**config.mk**
```make
export PLATFORM = ihp-sg13g2
export DESIGN_NAME = game_round_sequencer_flat
export DESIGN_NICKNAME = d
export VERILOG_FILES = /design/src/rtl/game_round_sequencer_pkg.sv /design/src/rtl/game_round_sequencer_if.sv /design/src/rtl/game_round_sequencer_box_double_buffer.sv /design/src/rtl/game_round_sequencer.sv /design/src/flat_wrapper.sv
export SDC_FILE = /design/constraint.sdc
export NUM_CORES = 1
export LEC_CHECK = 0
export BUFFER_PORTS_ARGS = -buffer_cell sg13g2_buf_2
export CORE_ASPECT_RATIO = 1.1
export CORE_MARGIN = 20
export CORE_UTILIZATION = 48
export DETAILED_ROUTE_END_ITERATION = 7
export GPL_TIMING_DRIVEN = 0
export PLACE_DENSITY = 0.79
export RECOVER_POWER = 100
export SLEW_MARGIN = 20
export SYNTH_ARGS = -nofsm -noshare
export SYNTH_HDL_FRONTEND = slang
export SYNTH_SLANG_ARGS = --single-unit
```
**constraint.sdc**
```tcl
create_clock -name clk -period 1.62 [get_ports clk]
set_input_delay 0.324 -clock clk [delete_from_list [all_inputs] [get_ports clk]]
set_output_delay 0.324 -clock clk [all_outputs]
set_load 0.02 [all_outputs]
```
**src/rtl/game_round_sequencer_pkg.sv**
```systemverilog
// Shared game-session types: state encoding seen by the game logic and default coordinate width.
package game_round_sequencer_pkg;

   localparam int COORD_W_DEF = 11;

   typedef enum logic [2:0] {
      ST_IDLE      = 3'd0,
      ST_COUNTDOWN = 3'd1,
      ST_PLAY      = 3'd2,
      ST_ROUND_END = 3'd3,
      ST_GAME_OVER = 3'd4
   } game_state_e;

endpackage

```
**src/rtl/game_round_sequencer_if.sv**
```systemverilog
// Bundle between predictor/VGA timing (master side) and the round sequencer (slave side).
interface game_round_sequencer_if
   import game_round_sequencer_pkg::*;
#(
   parameter int COORD_W = 11,
   parameter int N_OBJ   = 2,
   parameter int CNT_W   = 16,
   parameter int RND_W   = 2
);
   logic                            start;
   logic                            frame_end;
   logic                            predict_valid;
   logic [N_OBJ-1:0][COORD_W-1:0]   pred_left;
   logic [N_OBJ-1:0][COORD_W-1:0]   pred_right;
   logic [N_OBJ-1:0][COORD_W-1:0]   pred_up;
   logic [N_OBJ-1:0][COORD_W-1:0]   pred_down;
   logic                            round_over;
   logic                            enter_game;
   logic                            game_start;
   logic [N_OBJ-1:0][COORD_W-1:0]   box_left;
   logic [N_OBJ-1:0][COORD_W-1:0]   box_right;
   logic [N_OBJ-1:0][COORD_W-1:0]   box_up;
   logic [N_OBJ-1:0][COORD_W-1:0]   box_down;
   logic                            box_valid;
   game_state_e                     state;
   logic [CNT_W-1:0]                frames_left;
   logic [RND_W-1:0]                round;

   modport master (
      output start, frame_end, predict_valid, pred_left, pred_right, pred_up, pred_down, round_over,
      input  enter_game, game_start, box_left, box_right, box_up, box_down, box_valid, state,
             frames_left, round
   );

   modport slave (
      input  start, frame_end, predict_valid, pred_left, pred_right, pred_up, pred_down, round_over,
      output enter_game, game_start, box_left, box_right, box_up, box_down, box_valid, state,
             frames_left, round
   );
endinterface

```
**src/rtl/game_round_sequencer_box_double_buffer.sv**
```systemverilog
// Holds predictor boxes in a shadow register and commits them only at frame end; drops valid when stale.
module game_round_sequencer_box_double_buffer #(
   parameter int BOX_W        = 88,
   parameter int STALE_FRAMES = 8
) (
   input  logic             clk,
   input  logic             rst_n,
   input  logic             frame_end,
   input  logic             predict_valid,
   input  logic [BOX_W-1:0] pred,
   output logic [BOX_W-1:0] box,
   output logic             box_valid
);
   localparam int SW = (STALE_FRAMES < 1) ? 1 : $clog2(STALE_FRAMES + 1);
   localparam logic [SW-1:0] STALE_MAX = SW'(STALE_FRAMES);

   logic [BOX_W-1:0] shadow;
   logic             pending;
   logic [SW-1:0]    stale;
   logic [SW-1:0]    stale_inc;

   always_comb begin
      stale_inc = (stale == STALE_MAX) ? stale : stale + 1'b1;
   end

   always_ff @(posedge clk or negedge rst_n) begin
      if (!rst_n) begin
         shadow    <= '0;
         pending   <= 1'b0;
         stale     <= '0;
         box       <= '0;
         box_valid <= 1'b0;
      end else begin
         if (predict_valid) shadow <= pred;
         if (frame_end) begin
            // a prediction arriving with the frame end bypasses the shadow
            if (predict_valid || pending) begin
               box       <= predict_valid ? pred : shadow;
               pending   <= 1'b0;
               stale     <= '0;
               box_valid <= 1'b1;
            end else begin
               stale <= stale_inc;
               if (stale_inc == STALE_MAX) box_valid <= 1'b0;
            end
         end else if (predict_valid) begin
            pending <= 1'b1;
         end
      end
   end
endmodule

```
**src/rtl/game_round_sequencer.sv**
```systemverilog
// Game session FSM (idle, countdown, rounds, game over) with frame counter and box double buffer.
module game_round_sequencer
   import game_round_sequencer_pkg::*;
#(
   parameter int COORD_W          = COORD_W_DEF,
   parameter int N_OBJ            = 2,
   parameter int COUNTDOWN_FRAMES = 180,
   parameter int ROUND_FRAMES     = 1800,
   parameter int RESULT_FRAMES    = 120,
   parameter int N_ROUNDS         = 3,
   parameter int STALE_FRAMES     = 8,
   parameter int CNT_W            = 16,
   parameter int RND_W            = $clog2(N_ROUNDS + 1)
) (
   input  logic                   clk,
   input  logic                   rst_n,
   game_round_sequencer_if.slave  bus
);
   // state        | meaning
   // ST_IDLE      | waiting for start, game screen off
   // ST_COUNTDOWN | pre-round countdown
   // ST_PLAY      | round in progress
   // ST_ROUND_END | showing round result
   // ST_GAME_OVER | all rounds done, waiting for restart
   localparam int BOX_W = 4 * N_OBJ * COORD_W;
   localparam logic [CNT_W-1:0] CD_LOAD  = CNT_W'(COUNTDOWN_FRAMES);
   localparam logic [CNT_W-1:0] RND_LOAD = CNT_W'(ROUND_FRAMES);
   localparam logic [CNT_W-1:0] RES_LOAD = CNT_W'(RESULT_FRAMES);
   localparam logic [RND_W-1:0] LAST_RND = RND_W'(N_ROUNDS - 1);

   game_state_e      state, state_nxt;
   logic [CNT_W-1:0] frames_left, frames_nxt;
   logic [RND_W-1:0] round, round_nxt;
   logic             start_nxt, enter_q, start_q;
   logic             last_frame;

   always_ff @(posedge clk or negedge rst_n) begin
      if (!rst_n) begin
         state       <= ST_IDLE;
         frames_left <= '0;
         round       <= '0;
         enter_q     <= 1'b0;
         start_q     <= 1'b0;
      end else begin
         state       <= state_nxt;
         frames_left <= frames_nxt;
         round       <= round_nxt;
         start_q     <= start_nxt;
         enter_q     <= (state_nxt == ST_COUNTDOWN) || (state_nxt == ST_PLAY) ||
                        (state_nxt == ST_ROUND_END);
      end
   end

   always_comb begin
      state_nxt  = state;
      frames_nxt = frames_left;
      round_nxt  = round;
      start_nxt  = 1'b0;
      last_frame = bus.frame_end && (frames_left == CNT_W'(1));
      case (state)
         ST_IDLE, ST_GAME_OVER: begin
            if (bus.start) begin
               state_nxt  = ST_COUNTDOWN;
               round_nxt  = '0;
               frames_nxt = CD_LOAD;
            end
         end
         ST_COUNTDOWN: begin
            if (last_frame) begin
               state_nxt  = ST_PLAY;
               frames_nxt = RND_LOAD;
               start_nxt  = 1'b1;
            end else if (bus.frame_end && frames_left != '0) begin
               frames_nxt = frames_left - 1'b1;
            end
         end
         ST_PLAY: begin
            if (bus.round_over || last_frame) begin
               state_nxt  = ST_ROUND_END;
               frames_nxt = RES_LOAD;
            end else if (bus.frame_end && frames_left != '0) begin
               frames_nxt = frames_left - 1'b1;
            end
         end
         ST_ROUND_END: begin
            if (last_frame) begin
               if (round == LAST_RND) begin
                  state_nxt  = ST_GAME_OVER;
                  frames_nxt = '0;
               end else begin
                  state_nxt  = ST_COUNTDOWN;
                  round_nxt  = round + 1'b1;
                  frames_nxt = CD_LOAD;
               end
            end else if (bus.frame_end && frames_left != '0) begin
               frames_nxt = frames_left - 1'b1;
            end
         end
         default: begin
            state_nxt  = ST_IDLE;
            frames_nxt = '0;
            round_nxt  = '0;
         end
      endcase
   end

   assign bus.state       = state;
   assign bus.frames_left = frames_left;
   assign bus.round       = round;
   assign bus.enter_game  = enter_q;
   assign bus.game_start  = start_q;

   logic [BOX_W-1:0] pred_all, box_all;
   assign pred_all = {bus.pred_left, bus.pred_right, bus.pred_up, bus.pred_down};
   assign {bus.box_left, bus.box_right, bus.box_up, bus.box_down} = box_all;

   game_round_sequencer_box_double_buffer #(
      .BOX_W        (BOX_W),
      .STALE_FRAMES (STALE_FRAMES)
   ) u_box (
      .clk           (clk),
      .rst_n         (rst_n),
      .frame_end     (bus.frame_end),
      .predict_valid (bus.predict_valid),
      .pred          (pred_all),
      .box           (box_all),
      .box_valid     (bus.box_valid)
   );
endmodule

```
**src/flat_wrapper.sv**
```systemverilog
// flat-port wrapper written by rule: the top's interface ports become plain ports
module game_round_sequencer_flat import game_round_sequencer_pkg::*;
#(
   parameter int COORD_W          = COORD_W_DEF,
   parameter int N_OBJ            = 2,
   parameter int COUNTDOWN_FRAMES = 180,
   parameter int ROUND_FRAMES     = 1800,
   parameter int RESULT_FRAMES    = 120,
   parameter int N_ROUNDS         = 3,
   parameter int STALE_FRAMES     = 8,
   parameter int CNT_W            = 16,
   parameter int RND_W            = $clog2(N_ROUNDS + 1)
)
  (clk, rst_n, bus_start, bus_frame_end, bus_predict_valid, bus_pred_left, bus_pred_right, bus_pred_up, bus_pred_down, bus_round_over, bus_enter_game, bus_game_start, bus_box_left, bus_box_right, bus_box_up, bus_box_down, bus_box_valid, bus_state, bus_frames_left, bus_round);
  game_round_sequencer_if #(.COORD_W(COORD_W), .N_OBJ(N_OBJ), .CNT_W(CNT_W), .RND_W(RND_W)) bus_i ();
  input  logic clk;
  input  logic rst_n;
  input wire logic [$bits(bus_i.start)-1:0] bus_start;
  input wire logic [$bits(bus_i.frame_end)-1:0] bus_frame_end;
  input wire logic [$bits(bus_i.predict_valid)-1:0] bus_predict_valid;
  input wire logic [$bits(bus_i.pred_left)-1:0] bus_pred_left;
  input wire logic [$bits(bus_i.pred_right)-1:0] bus_pred_right;
  input wire logic [$bits(bus_i.pred_up)-1:0] bus_pred_up;
  input wire logic [$bits(bus_i.pred_down)-1:0] bus_pred_down;
  input wire logic [$bits(bus_i.round_over)-1:0] bus_round_over;
  output wire logic [$bits(bus_i.enter_game)-1:0] bus_enter_game;
  output wire logic [$bits(bus_i.game_start)-1:0] bus_game_start;
  output wire logic [$bits(bus_i.box_left)-1:0] bus_box_left;
  output wire logic [$bits(bus_i.box_right)-1:0] bus_box_right;
  output wire logic [$bits(bus_i.box_up)-1:0] bus_box_up;
  output wire logic [$bits(bus_i.box_down)-1:0] bus_box_down;
  output wire logic [$bits(bus_i.box_valid)-1:0] bus_box_valid;
  output wire logic [$bits(bus_i.state)-1:0] bus_state;
  output wire logic [$bits(bus_i.frames_left)-1:0] bus_frames_left;
  output wire logic [$bits(bus_i.round)-1:0] bus_round;
  assign bus_i.start = bus_start;
  assign bus_i.frame_end = bus_frame_end;
  assign bus_i.predict_valid = bus_predict_valid;
  assign bus_i.pred_left = bus_pred_left;
  assign bus_i.pred_right = bus_pred_right;
  assign bus_i.pred_up = bus_pred_up;
  assign bus_i.pred_down = bus_pred_down;
  assign bus_i.round_over = bus_round_over;
  assign bus_enter_game = bus_i.enter_game;
  assign bus_game_start = bus_i.game_start;
  assign bus_box_left = bus_i.box_left;
  assign bus_box_right = bus_i.box_right;
  assign bus_box_up = bus_i.box_up;
  assign bus_box_down = bus_i.box_down;
  assign bus_box_valid = bus_i.box_valid;
  assign bus_state = bus_i.state;
  assign bus_frames_left = bus_i.frames_left;
  assign bus_round = bus_i.round;
  game_round_sequencer #(.COORD_W(COORD_W), .N_OBJ(N_OBJ), .COUNTDOWN_FRAMES(COUNTDOWN_FRAMES), .ROUND_FRAMES(ROUND_FRAMES), .RESULT_FRAMES(RESULT_FRAMES), .N_ROUNDS(N_ROUNDS), .STALE_FRAMES(STALE_FRAMES), .CNT_W(CNT_W), .RND_W(RND_W)) u_core (.clk(clk), .rst_n(rst_n), .bus(bus_i));
endmodule
```
**ihp-sg13g2_excerpts/config.mk**
```make
# Some lines of ihp-sg13g2/config.mk
# The design's config.mk overrides what is set with ?=.
export DONT_USE_CELLS += \
sg13g2_lgcp_1 \
sg13g2_sighold \
sg13g2_slgcp_1 \
sg13g2_dfrbp_2
export IO_PLACER_V ?= Metal2
export IO_PLACER_H ?= Metal3
export CORE_MARGIN ?= 17.5
export PLACE_DENSITY ?= 0.65
export MIN_ROUTING_LAYER    ?= Metal2
export MAX_ROUTING_LAYER    ?= Metal5
```
**ihp-sg13g2_excerpts/tech.lef**
```lef
# Some lines of ihp-sg13g2/lef/sg13g2_tech.lef
LAYER Metal2
  TYPE ROUTING ;
  DIRECTION VERTICAL ;
  PITCH 0.48 ;
  WIDTH 0.20 ;
END Metal2
LAYER Metal3
  TYPE ROUTING ;
  DIRECTION HORIZONTAL ;
  PITCH 0.42 ;
  WIDTH 0.20 ;
END Metal3
LAYER Metal4
  TYPE ROUTING ;
  DIRECTION VERTICAL ;
  PITCH 0.48 ;
  WIDTH 0.20 ;
END Metal4
LAYER Metal5
  TYPE ROUTING ;
  DIRECTION HORIZONTAL ;
  PITCH 0.42 ;
  WIDTH 0.20 ;
END Metal5
# Some lines of ihp-sg13g2/lef/sg13g2_stdcell.lef
SITE CoreSite
  CLASS CORE ;
  SIZE 0.48 BY 3.78 ;
END CoreSite
```
**ihp-sg13g2_excerpts/setRC.tcl**
```tcl
# Some lines of ihp-sg13g2/setRC.tcl
# kohm/um and pF/um, for estimates until the routed wires are extracted.
set_layer_rc -layer Metal2 -resistance 2.53519E-03 -capacitance 1.69121E-04
set_layer_rc -layer Metal3 -resistance 1.54329E-03 -capacitance 1.82832E-04
set_layer_rc -layer Metal4 -resistance 6.31424E-04 -capacitance 1.66454E-04
set_layer_rc -layer Metal5 -resistance 6.84051E-04 -capacitance 8.57431E-05
set_wire_rc -signal -resistance 2.07259E-03 -capacitance 1.73072E-04
set_wire_rc -clock -resistance 2.48603E-03 -capacitance 1.44812E-04
```
**ihp-sg13g2_excerpts/cells.lib**
```liberty
/* Excerpt of the cell library that the flow read, with its values unchanged. It holds, for a
   selection of cell families, the type with the most instances after synthesis (run 1). Some cells
   of the worst setup path after layout (run 1) are included. Delay tables are given for some arcs
   of that path. Other cells, attributes and tables are omitted. */
/* ihp-sg13g2/lib/sg13g2_stdcell_typ_1p20V_25C.lib */
library (sg13g2_stdcell_typ_1p20V_25C) {
  delay_model : table_lookup;
  capacitive_load_unit (1,pf);
  leakage_power_unit : "1pW";
  time_unit : "1ns";
  voltage_unit : "1V";
  nom_temperature : 25;
  nom_voltage : 1.2;
  operating_conditions (sg13g2_stdcell_typ_1p20V_25C) {
    process : 1;
    temperature : 25;
    voltage : 1.2;
  }
  lu_table_template (TIMING_DELAY_7x7ds1) {
    variable_1 : input_net_transition;
    variable_2 : total_output_net_capacitance;
  }
  cell (sg13g2_buf_2) {
    area : 9.072;
    pin (X) {
      direction : "output";
      function : "A";
      max_capacitance : 0.6;
      timing () {
        related_pin : "A";
        timing_sense : positive_unate;
        timing_type : combinational;
        cell_rise (TIMING_DELAY_7x7ds1) {
          index_1 ("0.0186, 0.0966, 0.174, 0.3294, 0.6408, 1.263, 2.5074");
          index_2 ("0.001, 0.0468, 0.078, 0.1296, 0.216, 0.36, 0.6");
          values ( \
            "0.0560683, 0.126202, 0.169967, 0.241918, 0.362315, 0.562233, 0.895548", \
            "0.0935084, 0.164723, 0.20844, 0.280341, 0.400506, 0.601202, 0.934418", \
            "0.117733, 0.190429, 0.234213, 0.306203, 0.42641, 0.626761, 0.960431", \
            "0.152792, 0.229717, 0.272788, 0.344359, 0.46425, 0.664215, 0.997503", \
            "0.200937, 0.287749, 0.330368, 0.401223, 0.520785, 0.719891, 1.05289", \
            "0.26609, 0.368462, 0.411913, 0.48229, 0.601108, 0.800279, 1.13212", \
            "0.354724, 0.48041, 0.528316, 0.600564, 0.719995, 0.917843, 1.24889" \
          );
        }
      }
    }
    pin (A) {
      direction : "input";
      capacitance : 0.00261926;
    }
  }
  cell (sg13g2_dfrbpq_1) {
    area : 48.9888;
    cell_leakage_power : 510.516;
    pin (Q) {
      direction : "output";
      function : "IQ";
      max_capacitance : 0.3;
    }
    pin (CLK) {
      direction : "input";
      capacitance : 0.00276968;
    }
    pin (D) {
      direction : "input";
      capacitance : 0.00141962;
    }
    pin (RESET_B) {
      direction : "input";
      capacitance : 0.00508666;
    }
    ff (IQ,IQN) {
      clear : "RESET_B'";
      clocked_on : "CLK";
      next_state : "D";
    }
  }
  cell (sg13g2_mux2_1) {
    area : 18.144;
    cell_leakage_power : 246.339;
    pin (X) {
      direction : "output";
      function : "(!S*A0)+(S*A1)";
      max_capacitance : 0.3;
    }
    pin (A0) {
      direction : "input";
      capacitance : 0.00278055;
    }
    pin (A1) {
      direction : "input";
      capacitance : 0.00288461;
    }
    pin (S) {
      direction : "input";
      capacitance : 0.00505031;
    }
  }
  cell (sg13g2_nand3_1) {
    area : 9.072;
    pin (Y) {
      direction : "output";
      function : "!(A*B*C)";
      max_capacitance : 0.3;
      timing () {
        related_pin : "B";
        timing_sense : negative_unate;
        timing_type : combinational;
        cell_fall (TIMING_DELAY_7x7ds1) {
          index_1 ("0.0186, 0.0966, 0.174, 0.3294, 0.6408, 1.263, 2.5074");
          index_2 ("0.001, 0.0234, 0.039, 0.0648, 0.108, 0.18, 0.3");
          values ( \
            "0.0533148, 0.188643, 0.281644, 0.435409, 0.692412, 1.12095, 1.83511", \
            "0.0793009, 0.223065, 0.316535, 0.470481, 0.727995, 1.15692, 1.87092", \
            "0.0964369, 0.254611, 0.349713, 0.504202, 0.761771, 1.19054, 1.9057", \
            "0.119542, 0.308527, 0.411013, 0.569884, 0.82877, 1.25777, 1.97299", \
            "0.151558, 0.395689, 0.514605, 0.689952, 0.960926, 1.39386, 2.10871", \
            "0.19783, 0.52577, 0.675432, 0.886294, 1.19177, 1.65365, 2.38264", \
            "0.268195, 0.709684, 0.911292, 1.18024, 1.55747, 2.09096, 2.88425" \
          );
        }
      }
    }
    pin (A) {
      direction : "input";
      capacitance : 0.00287977;
    }
    pin (B) {
      direction : "input";
      capacitance : 0.00300949;
    }
    pin (C) {
      direction : "input";
      capacitance : 0.00297917;
    }
  }
  cell (sg13g2_o21ai_1) {
    area : 9.072;
    cell_leakage_power : 126.64;
    pin (Y) {
      direction : "output";
      function : "!((A1+A2)*B1)";
      max_capacitance : 0.3;
    }
    pin (A1) {
      direction : "input";
      capacitance : 0.00337155;
    }
    pin (A2) {
      direction : "input";
      capacitance : 0.0033406;
    }
    pin (B1) {
      direction : "input";
      capacitance : 0.00320963;
    }
  }
  cell (sg13g2_or4_2) {
    area : 16.3296;
    pin (X) {
      direction : "output";
      function : "(A+B+C+D)";
      max_capacitance : 0.6;
      timing () {
        related_pin : "A";
        timing_sense : positive_unate;
        timing_type : combinational;
        cell_fall (TIMING_DELAY_7x7ds1) {
          index_1 ("0.0186, 0.0966, 0.174, 0.3294, 0.6408, 1.263, 2.5074");
          index_2 ("0.001, 0.0468, 0.078, 0.1296, 0.216, 0.36, 0.6");
          values ( \
            "0.231704, 0.337034, 0.381946, 0.44824, 0.549246, 0.711606, 0.978363", \
            "0.257882, 0.363022, 0.408834, 0.474358, 0.575963, 0.738048, 1.00524", \
            "0.277402, 0.382876, 0.428377, 0.494364, 0.595534, 0.757655, 1.02502", \
            "0.308257, 0.41523, 0.461024, 0.527052, 0.628654, 0.791036, 1.05802", \
            "0.353279, 0.464788, 0.511382, 0.578725, 0.681198, 0.844107, 1.11099", \
            "0.411252, 0.531537, 0.581411, 0.650754, 0.754526, 0.918402, 1.1859", \
            "0.483529, 0.621917, 0.676119, 0.751509, 0.859972, 1.0252, 1.2936" \
          );
        }
      }
    }
    pin (A) {
      direction : "input";
      capacitance : 0.00256792;
    }
    pin (B) {
      direction : "input";
      capacitance : 0.00249513;
    }
    pin (C) {
      direction : "input";
      capacitance : 0.0024635;
    }
    pin (D) {
      direction : "input";
      capacitance : 0.00237806;
    }
  }
}
```
# Cells and area after synthesis (run 1), for the excerpt's cell types
# cell n total_area_um2
set synth_cells_by_type {}
lappend synth_cells_by_type {dfrbpq_1 205 10042.7}
lappend synth_cells_by_type {mux2_1 177 3211.5}
lappend synth_cells_by_type {o21ai_1 26 235.9}
lappend synth_cells_by_type {nand3_1 14 127.0}
lappend synth_cells_by_type {buf_2 7 63.5}
lappend synth_cells_by_type {or4_2 2 32.7}
lappend synth_cells_by_type {{types not in the excerpt (24)} 163 1569.3}
lappend synth_cells_by_type {{all cells} 594 15282.5}

# Worst setup path after layout (run 1), arc by arc
# Extracted parasitics: loads include the wires, and delays are computed at the effective capacitance, not at the whole load.
dict set report layout_launch {
  path_type {register to register}
  launch_clk_at_ns 0.2922
}
# cell arc edge_in_out wire_delay_in_ns input_slew_ns fanout output_load_pF cell_delay_ns out_arrival_ns
set layout_path_arcs {}
lappend layout_path_arcs {dfrbpq_1 {CLK -> Q} {rise -> fall} 0.0000 0.0260 2 0.0146 0.1910 0.4832}
lappend layout_path_arcs {buf_8 {A -> X} {fall -> fall} 0.0002 0.0529 7 0.0314 0.0900 0.5734}
lappend layout_path_arcs {or4_2 {A -> X} {fall -> fall} 0.0007 0.0276 3 0.0167 0.2708 0.8449}
lappend layout_path_arcs {nor4_2 {D -> Y} {fall -> rise} 0.0001 0.0726 1 0.0099 0.1331 0.9782}
lappend layout_path_arcs {buf_8 {A -> X} {rise -> rise} 0.0001 0.1440 3 0.0137 0.1139 1.0921}
lappend layout_path_arcs {buf_2 {A -> X} {rise -> rise} 0.0001 0.0265 8 0.0401 0.1193 1.2115}
lappend layout_path_arcs {nand3_1 {B -> Y} {rise -> fall} 0.0010 0.0905 4 0.0198 0.1970 1.4095}
lappend layout_path_arcs {xor2_1 {B -> X} {fall -> fall} 0.0001 0.1959 2 0.0095 0.1621 1.5717}
lappend layout_path_arcs {o21ai_1 {A2 -> Y} {fall -> rise} 0.0001 0.0998 1 0.0028 0.1023 1.6740}
dict set report layout_capture {
  arrival_ns 1.6740
  t_required_ns 1.7816
  setup_slack_ns 0.1075
}

==> impl_results.md, run 1 <==
* Area of the multi-input gates at 4820 um2
* Vias per cell at 6.22
* Metal2 wire length at 15800 um
* Yosys warns at 1
* PortBufs at 204
* Clock Path Buffers at 3
* Leak at 892 nW
* DIE HEIGHT at 227 um
* Seq pwr share at 0.561
* First-pass DRT Iterations at 4
* Synth area leader: dfrbpq_1
* Largest net degree at the start of global routing at 9
* Design area at 18800 um2
* Root buffer cell: buf_8
* Fraction of layout cells with a size suffix above 1 at 0.169
* Fill count at 1510
* HPWL Detailed at 24200 um
* Routed WL at 30700 um
* Ant diodes at 0
* Crit end category: register
* Hold Crit Start: bus_pred_right[17]
* Reg2reg path depth at 8
* CTS tree: built
* Worst slew pin tran at 0.336 ns
* Number of H-tree levels at 2
* Worst Path Arrival at 1.67 ns
* Final setup viols at 0
* RSZ-0062 raised after global routing: no
* Hold_ws at 0.233 ns
* Antenna violations before repair at 0
* Reg2reg end: u_core.bus.enter_game
* Vias in the first global route at 6008
* Gr ovfl total at 0
* Worst slew margin at 0.866
* Syn_area_per_cell at 25.7 um2
* # clock sinks at 205
* Gate power share at 0.152
* Max-fanout violation count at 0
* Min-Delay Endpoint: u_core.u_box.shadow[61]
* Peak Freq at 0.661 GHz
* Peak VDD IR at 8150 uV
* Core area at 30800 um2
* Clock power share at 0.287
* Final #Nets at 988
* Yosys cell types at 30
* Clock buffer count from CTS at 31
* Metal3 WL post-DR at 14400 um
* Final setup margin at 0.108 ns
* Die ar. at 47700 um2
* Vias at 5569
* Post-synthesis sequential area ratio at 0.657
* Synth top cells by count: dfrbpq_1 (205), mux2_1 (177), o21ai_1 (26)
* GRT Overall Usage at 0.0844
* Final Hold Violating Endpoints at 0
* Syn Std Cell Area at 15300 um2
* FF-to-FF Start: u_core.bus.frames_left[8]
* Syn nets at 688
* P per Cell Area at 772 nW/um2
* Number of synthesized register bits at 205
* Internal power at 0.0115 W
* Hold Crit Class: in -> reg
* Tcrit/Tclk final at 0.934
* Crit path required time at 1.78 ns
* Metal4 WL post-DR at 609 um
* Wire per inst at 34.3 um
* Setup slack, reg-to-reg at 0.11 ns
* Worst Skew at 0.00429 ns
* Final Wtd Congestion at 0.563
* Maxcap violations at 0
* Die width at 210 um
* Top cell type's share of synthesized area at 0.657
* Number of I/O pins at 206
* Synth top area cells: dfrbpq_1 (66%), mux2_1 (21%), o21ai_1 (1.5%)
* Cell Rows at 48
* Post-route DRC violation count at 0
* Cells after Synth at 594
* Status: finished clean
* Post-DRT Antenna Nets at 0
* Register area at 10000 um2
* Tot Pwr at 0.0145 W
* Slew Viols, Final at 0
* Sw Pwr at 0.00297 W
* Hold depth at 2
* Initial detailed-routing violation count at 218
* Count leader, synth: dfrbpq_1
* Clock transition at path regs at 0.03 ns
* Sw Ratio at 0.205
* First-pass GRT wire length at 46000 um
* Later-pin clock latency in the skew report at 0.29 ns
* Final worst path period need at 1.51 ns
* Dpl ws at -0.546 ns
* Tap cells at 0
* Startpoint types: register
* Crit Path Category: reg -> reg
* Ys flop type: dfrbpq_1
* Placed Area at 17600 um2
* Initial core utilization at 0.496
* Crit-path max FO at 8
* Synth-to-layout area growth at 23.1%
-- power groups by stage --
stage / sequential [W] / combinational, W / clock [W]
3_3_place_gp: 0.00823 / 0.00223 / 0
4_1_cts: 0.00816 / 0.00235 / 0.00420
6_report: 0.00815 / 0.00220 / 0.00417
5_1_grt: 0.00821 / 0.00240 / 0.00438
3_5_place_dp: 0.00820 / 0.00234 / 0
2_1_floorplan: 0.00846 / 0.00107 / 0
-- metal layers --
metal   share of wire  track usage
Metal5              0            0
Metal4          0.020     0.000373
Metal3           0.47        0.139
Metal2           0.51        0.205
-- how the worst max path moves through the flow --
stage / start / to / slack (ns) / depth (start not counted)
final: u_core.bus.frames_left[8] / u_core.bus.enter_game / 0.11 / 8
after global routing: bus_frame_end / u_core.u_box.box[80] / 0.007 / 10
after CTS: u_core.bus.frames_left[8] / u_core.bus.frames_left[9] / 0.03 / 10
after detailed placement: bus_predict_valid / u_core.u_box.box[77] / -0.55 / 9
after global placement: rst_n / u_core.u_box.box[57] / -1.37 / 1
after floorplan: u_core.bus.frames_left[8] / u_core.bus.round[0] / 0.25 / 7
-- registers in the layout, summed over array words and instances, names as in the netlist, 2 cells and up --
signal,flops
u_core.u_box.stale,4
u_core.u_box.box,88
u_core.bus.state,3
u_core.bus.frames_left,16
u_core.bus.round,2
u_core.u_box.shadow,88
-- area by class of cell --
class / count / area share
flip-flops and latches: 205 / 0.534
inverters: 14 / 0.00405
repair buffers: 267 / 0.112
plain buffers: 35 / 0.0185
multi-input cells: 340 / 0.256
clock buffers: 34 / 0.0750
-- timing repair --
action                                  in CTS  in global routing
pin swaps                                    0                  2
hold buffers                                 0                  0
setup buffers                                0                  1
resized for setup                            6                  2
endpoints found under the setup margin      26                 13
-- cells by family (layout without fill, tap and decap cells) --
| kind of cell | after synthesis | count (layout) | share of synthesized area |
|---|---|---|---|
| simple gates | 110 | 110 | 0.0693 |
| buf+inv | 49 | 350 | 0.0280 |
| mux | 177 | 177 | 0.210 |
| flops | 205 | 205 | 0.657 |
| compound gates | 50 | 50 | 0.0325 |
| xor+xnor | 3 | 3 | 0.00285 |
-- critical path, stage by stage (launching register included) --
cell      delay, ns
dfrbpq_1       0.19
buf_8          0.09
or4_2          0.27
nor4_2         0.13
buf_8          0.11
buf_2          0.12
nand3_1        0.20
xor2_1         0.16
o21ai_1        0.10
-- metrics by stage --
stage	instances	setup TNS, ns	util
after global routing	895	0	0.610
after global placement	798	-267.03	0.556
after detailed placement	860	-17.35	0.570
after CTS	894	0	0.617
final	895	0	0.610
after floorplan	594	0	-
-- cells in the final DEF, fill, tap and decap left out --
cell type	Yosys	layout
xnor2_1	1	1
a21o_1	7	7
nor4_2	2	2
dlygate4sd1_1	0	1
a22oi_1	4	4
a21oi_1	11	10
nor2b_1	5	5
and2_1	7	7
nor3_1	12	12
or2_1	3	3
or4_1	4	4
and4_1	1	1
buf_1	20	190
or3_2	1	1
inv_1	14	14
nor2_1	13	13
nand4_1	8	8
o21ai_1	26	26
nand2b_1	7	7
a221oi_1	2	2
nand3_1	14	14
nand3b_1	4	4
buf_16	0	28
buf_4	5	6
nor4_1	9	9
nand2_1	18	18
a21oi_2	0	1
or4_2	2	2
dfrbpq_1	205	205
xor2_1	2	2
buf_2	7	103
mux2_1	177	177
buf_8	3	8
No activity file was read; power rests on OpenSTA's default activity.
==> run 2: changes to the inputs <==
--- a/config.mk
+++ b/config.mk
@@ -10,7 +10,6 @@
 export CORE_MARGIN = 20
 export CORE_UTILIZATION = 48
 export DETAILED_ROUTE_END_ITERATION = 7
-export GPL_TIMING_DRIVEN = 0
 export PLACE_DENSITY = 0.79
 export RECOVER_POWER = 100
 export SLEW_MARGIN = 20
==> constraint.sdc (replaced) <==
create_clock -name clk -period 1.94 [get_ports clk]
set_input_delay 0.388 -clock clk [delete_from_list [all_inputs] [get_ports clk]]
set_output_delay 0.388 -clock clk [all_outputs]
set_load 0.02 [all_outputs]
==> run 2 against run 1 <==
  * First-iteration DRC count grew 24%
  * Via count down 2.6%
  * Non-clock buffer count decreased by 15
  * Global-route usage decreased by 0.55 points
  * Critical endpoint is now u_core.bus.frames_left[13]
==> impl_results.md, run 2 (same netlist as run 1, synthesis figures left out) <==
* # clock sinks at 205 (unchanged)
* Root buffer cell: buf_8
* Slew Viols, Final at 0 (unchanged)
* Peak Freq at 0.615 GHz (-6.9%)
* Tap cells at 0 (unchanged)
* Setup_tns at 0 ns (unchanged)
* Tot Pwr at 0.0120 W (-17%)
* HPWL Detailed at 22600 um (-6.5%)
* Crit-path max FO at 8 (unchanged)
* Setup Fix Bufs, Post-CTS at 0 (unchanged)
* Worst slew margin at 0.862 (-0.00393)
* Final setup margin at 0.315 ns (+0.207 ns)
* CTS tree: built
* Hold Crit Class: in -> reg
* Cell Rows at 48 (unchanged)
* P per Cell Area at 647 nW/um2 (-16%)
* Worst slew pin tran at 0.346 ns (+0.00986 ns)
* Fraction of layout cells with a size suffix above 1 at 0.145 (-0.0233)
* Wire per inst at 32.5 um (-5.3%)
* RSZ-0062 raised after global routing: no
* Metal2 wire length at 14900 um (-5.7%)
* Setup slack, reg-to-reg at 0.31 ns (+0.21 ns)
* Vias in the first global route at 5897 (-1.8%)
* First-pass DRT Iterations at 4 (unchanged)
* Post-DRT Antenna Nets at 0 (unchanged)
* Clock buffer count from CTS at 31 (unchanged)
* CTS Hold Bufs at 0 (unchanged)
* Startpoint types: register
* Number of H-tree levels at 2 (unchanged)
* Fill count at 1511 (+0.066%)
* Largest net degree at the start of global routing at 9 (unchanged)
* Post-cts sizing count at 0 (-6)
* Metal4 WL post-DR at 355 um (-42%)
* Vias at 5426 (-2.6%)
* Dpl ws at 0.346 ns (+0.892 ns)
* Final Hold Violating Endpoints at 0 (unchanged)
* Synth-to-layout area growth at 21.6%
* Routed WL at 28600 um (-6.9%)
* Ant diodes at 0 (unchanged)
* Final worst path period need at 1.63 ns (+0.113 ns)
* Final setup viols at 0 (unchanged)
* Die width at 210 um (unchanged)
* Worst Path Arrival at 1.80 ns (+0.13 ns)
* Commonest cells after routing, fill and taps aside: dfrbpq_1 (205), buf_1 (197), mux2_1 (177)
* Worst Skew at 0.00385 ns (-0.000441 ns)
* Antenna violations before repair at 0 (unchanged)
* Core area at 30800 um2 (unchanged)
* Peak VDD IR at 5310 uV (-35%)
* Gr ovfl total at 0 (unchanged)
* Tcrit/Tclk final at 0.838 (-0.0960)
* PortBufs at 205 (+0.49%)
* Max-fanout violation count at 0 (unchanged)
* Crit end category: register
* Vias per cell at 6.17 (-0.91%)
* Maxcap violations at 0 (unchanged)
* Commonest non-fill, non-tap cell in the layout: dfrbpq_1
* Die ar. at 47700 um2 (unchanged)
* Crit Path Category: reg -> reg
* Number of I/O pins at 206 (unchanged)
* Final #Nets at 973 (-1.5%)
* GRT Overall Usage at 0.0789 (-0.00548)
* Later-pin clock latency in the skew report at 0.29 ns (about the same)
* Post-route DRC violation count at 0 (unchanged)
* DIE HEIGHT at 227 um (unchanged)
* First-pass GRT wire length at 43800 um (-4.8%)
* Final Wtd Congestion at 0.572 (+1.7%)
* Crit path required time at 2.12 ns (+0.34 ns)
* Clock Path Buffers at 3 (unchanged)
* Top Layer Used: Metal4
* Largest registers: u_core.u_box.box x88, u_core.u_box.shadow x88, u_core.bus.frames_left x16
* Status: finished clean
* Metal3 WL post-DR at 13400 um (-6.8%)
* Leak at 905 nW (+1.4%)
* Initial detailed-routing violation count at 270 (+24%)
* Initial core utilization at 0.496 (unchanged)
* Clock transition at path regs at 0.03 ns (about the same)
run 2: cell count changes in the layout (fill, tap and decap cells not counted):
cell and delta:
buf_8 -2, dlygate4sd1_1 -1, nor4_1 +1, a21oi_1 +1
a21oi_2 -1, buf_1 +7, buf_4 -6, buf_2 -13
nor4_2 -1
run 2: power breakdown:
group / internal (W) / switching [W] / total, W
clock: 0.00231 / 0.00116 / 0.00347
combinational: 0.000743 / 0.000962 / 0.00171
sequential: 0.00653 / 0.000310 / 0.00684
total: 0.00958 / 0.00244 / 0.0120
run 2: through the flow:
stage	hold WS (ns)	area, um2	utilization	cells
global placement	0.301	17500	0.566	846
floorplan	0.287	15300	-	594
finish	0.300	18600	0.603	880
global route	0.274	18600	0.603	880
CTS	0.275	18900	0.612	880
detailed placement	0.306	17500	0.566	846
run 2: path summary, 6_finish.rpt:
kind | end | depth (start not counted) | from
hold reg to reg | u_core.u_box.box_valid | 2 | u_core.u_box.box_valid
setup / recovery | u_core.bus.frames_left[13] | 7 | u_core.bus.frames_left[8]
setup reg to reg | u_core.bus.frames_left[13] | 7 | u_core.bus.frames_left[8]
min in group asynchronous | u_core.bus.frames_left[9] | 1 | rst_n
max in group asynchronous | u_core.u_box.shadow[7] | 4 | rst_n
hold / removal | u_core.u_box.shadow[11] | 2 | bus_pred_down[11]
run 2: worst max-delay path: stages (launching register included):
cell and delay, ns:
dfrbpq_1 0.23, or4_2 0.29, nor4_2 0.32, a21oi_1 0.22, buf_1 0.18, buf_1 0.12, a21oi_1 0.08, o21ai_1 0.06
run 2: per-layer routing:
layer   vias to the layer above  GRT usage
Metal3                       77      0.131
Metal4                        0   0.000280
Metal2                     2501      0.191
Metal5                        -          0
Metal1                     2848          -
run 2: area by class of cell:
type,instances,area (um2),area share
sequential,205,10000,0.541
multi-input combinational,340,4800,0.258
timing repair buffer,287,2250,0.121
clock buffer,34,1410,0.0760
inverter,14,76.2,0.00410
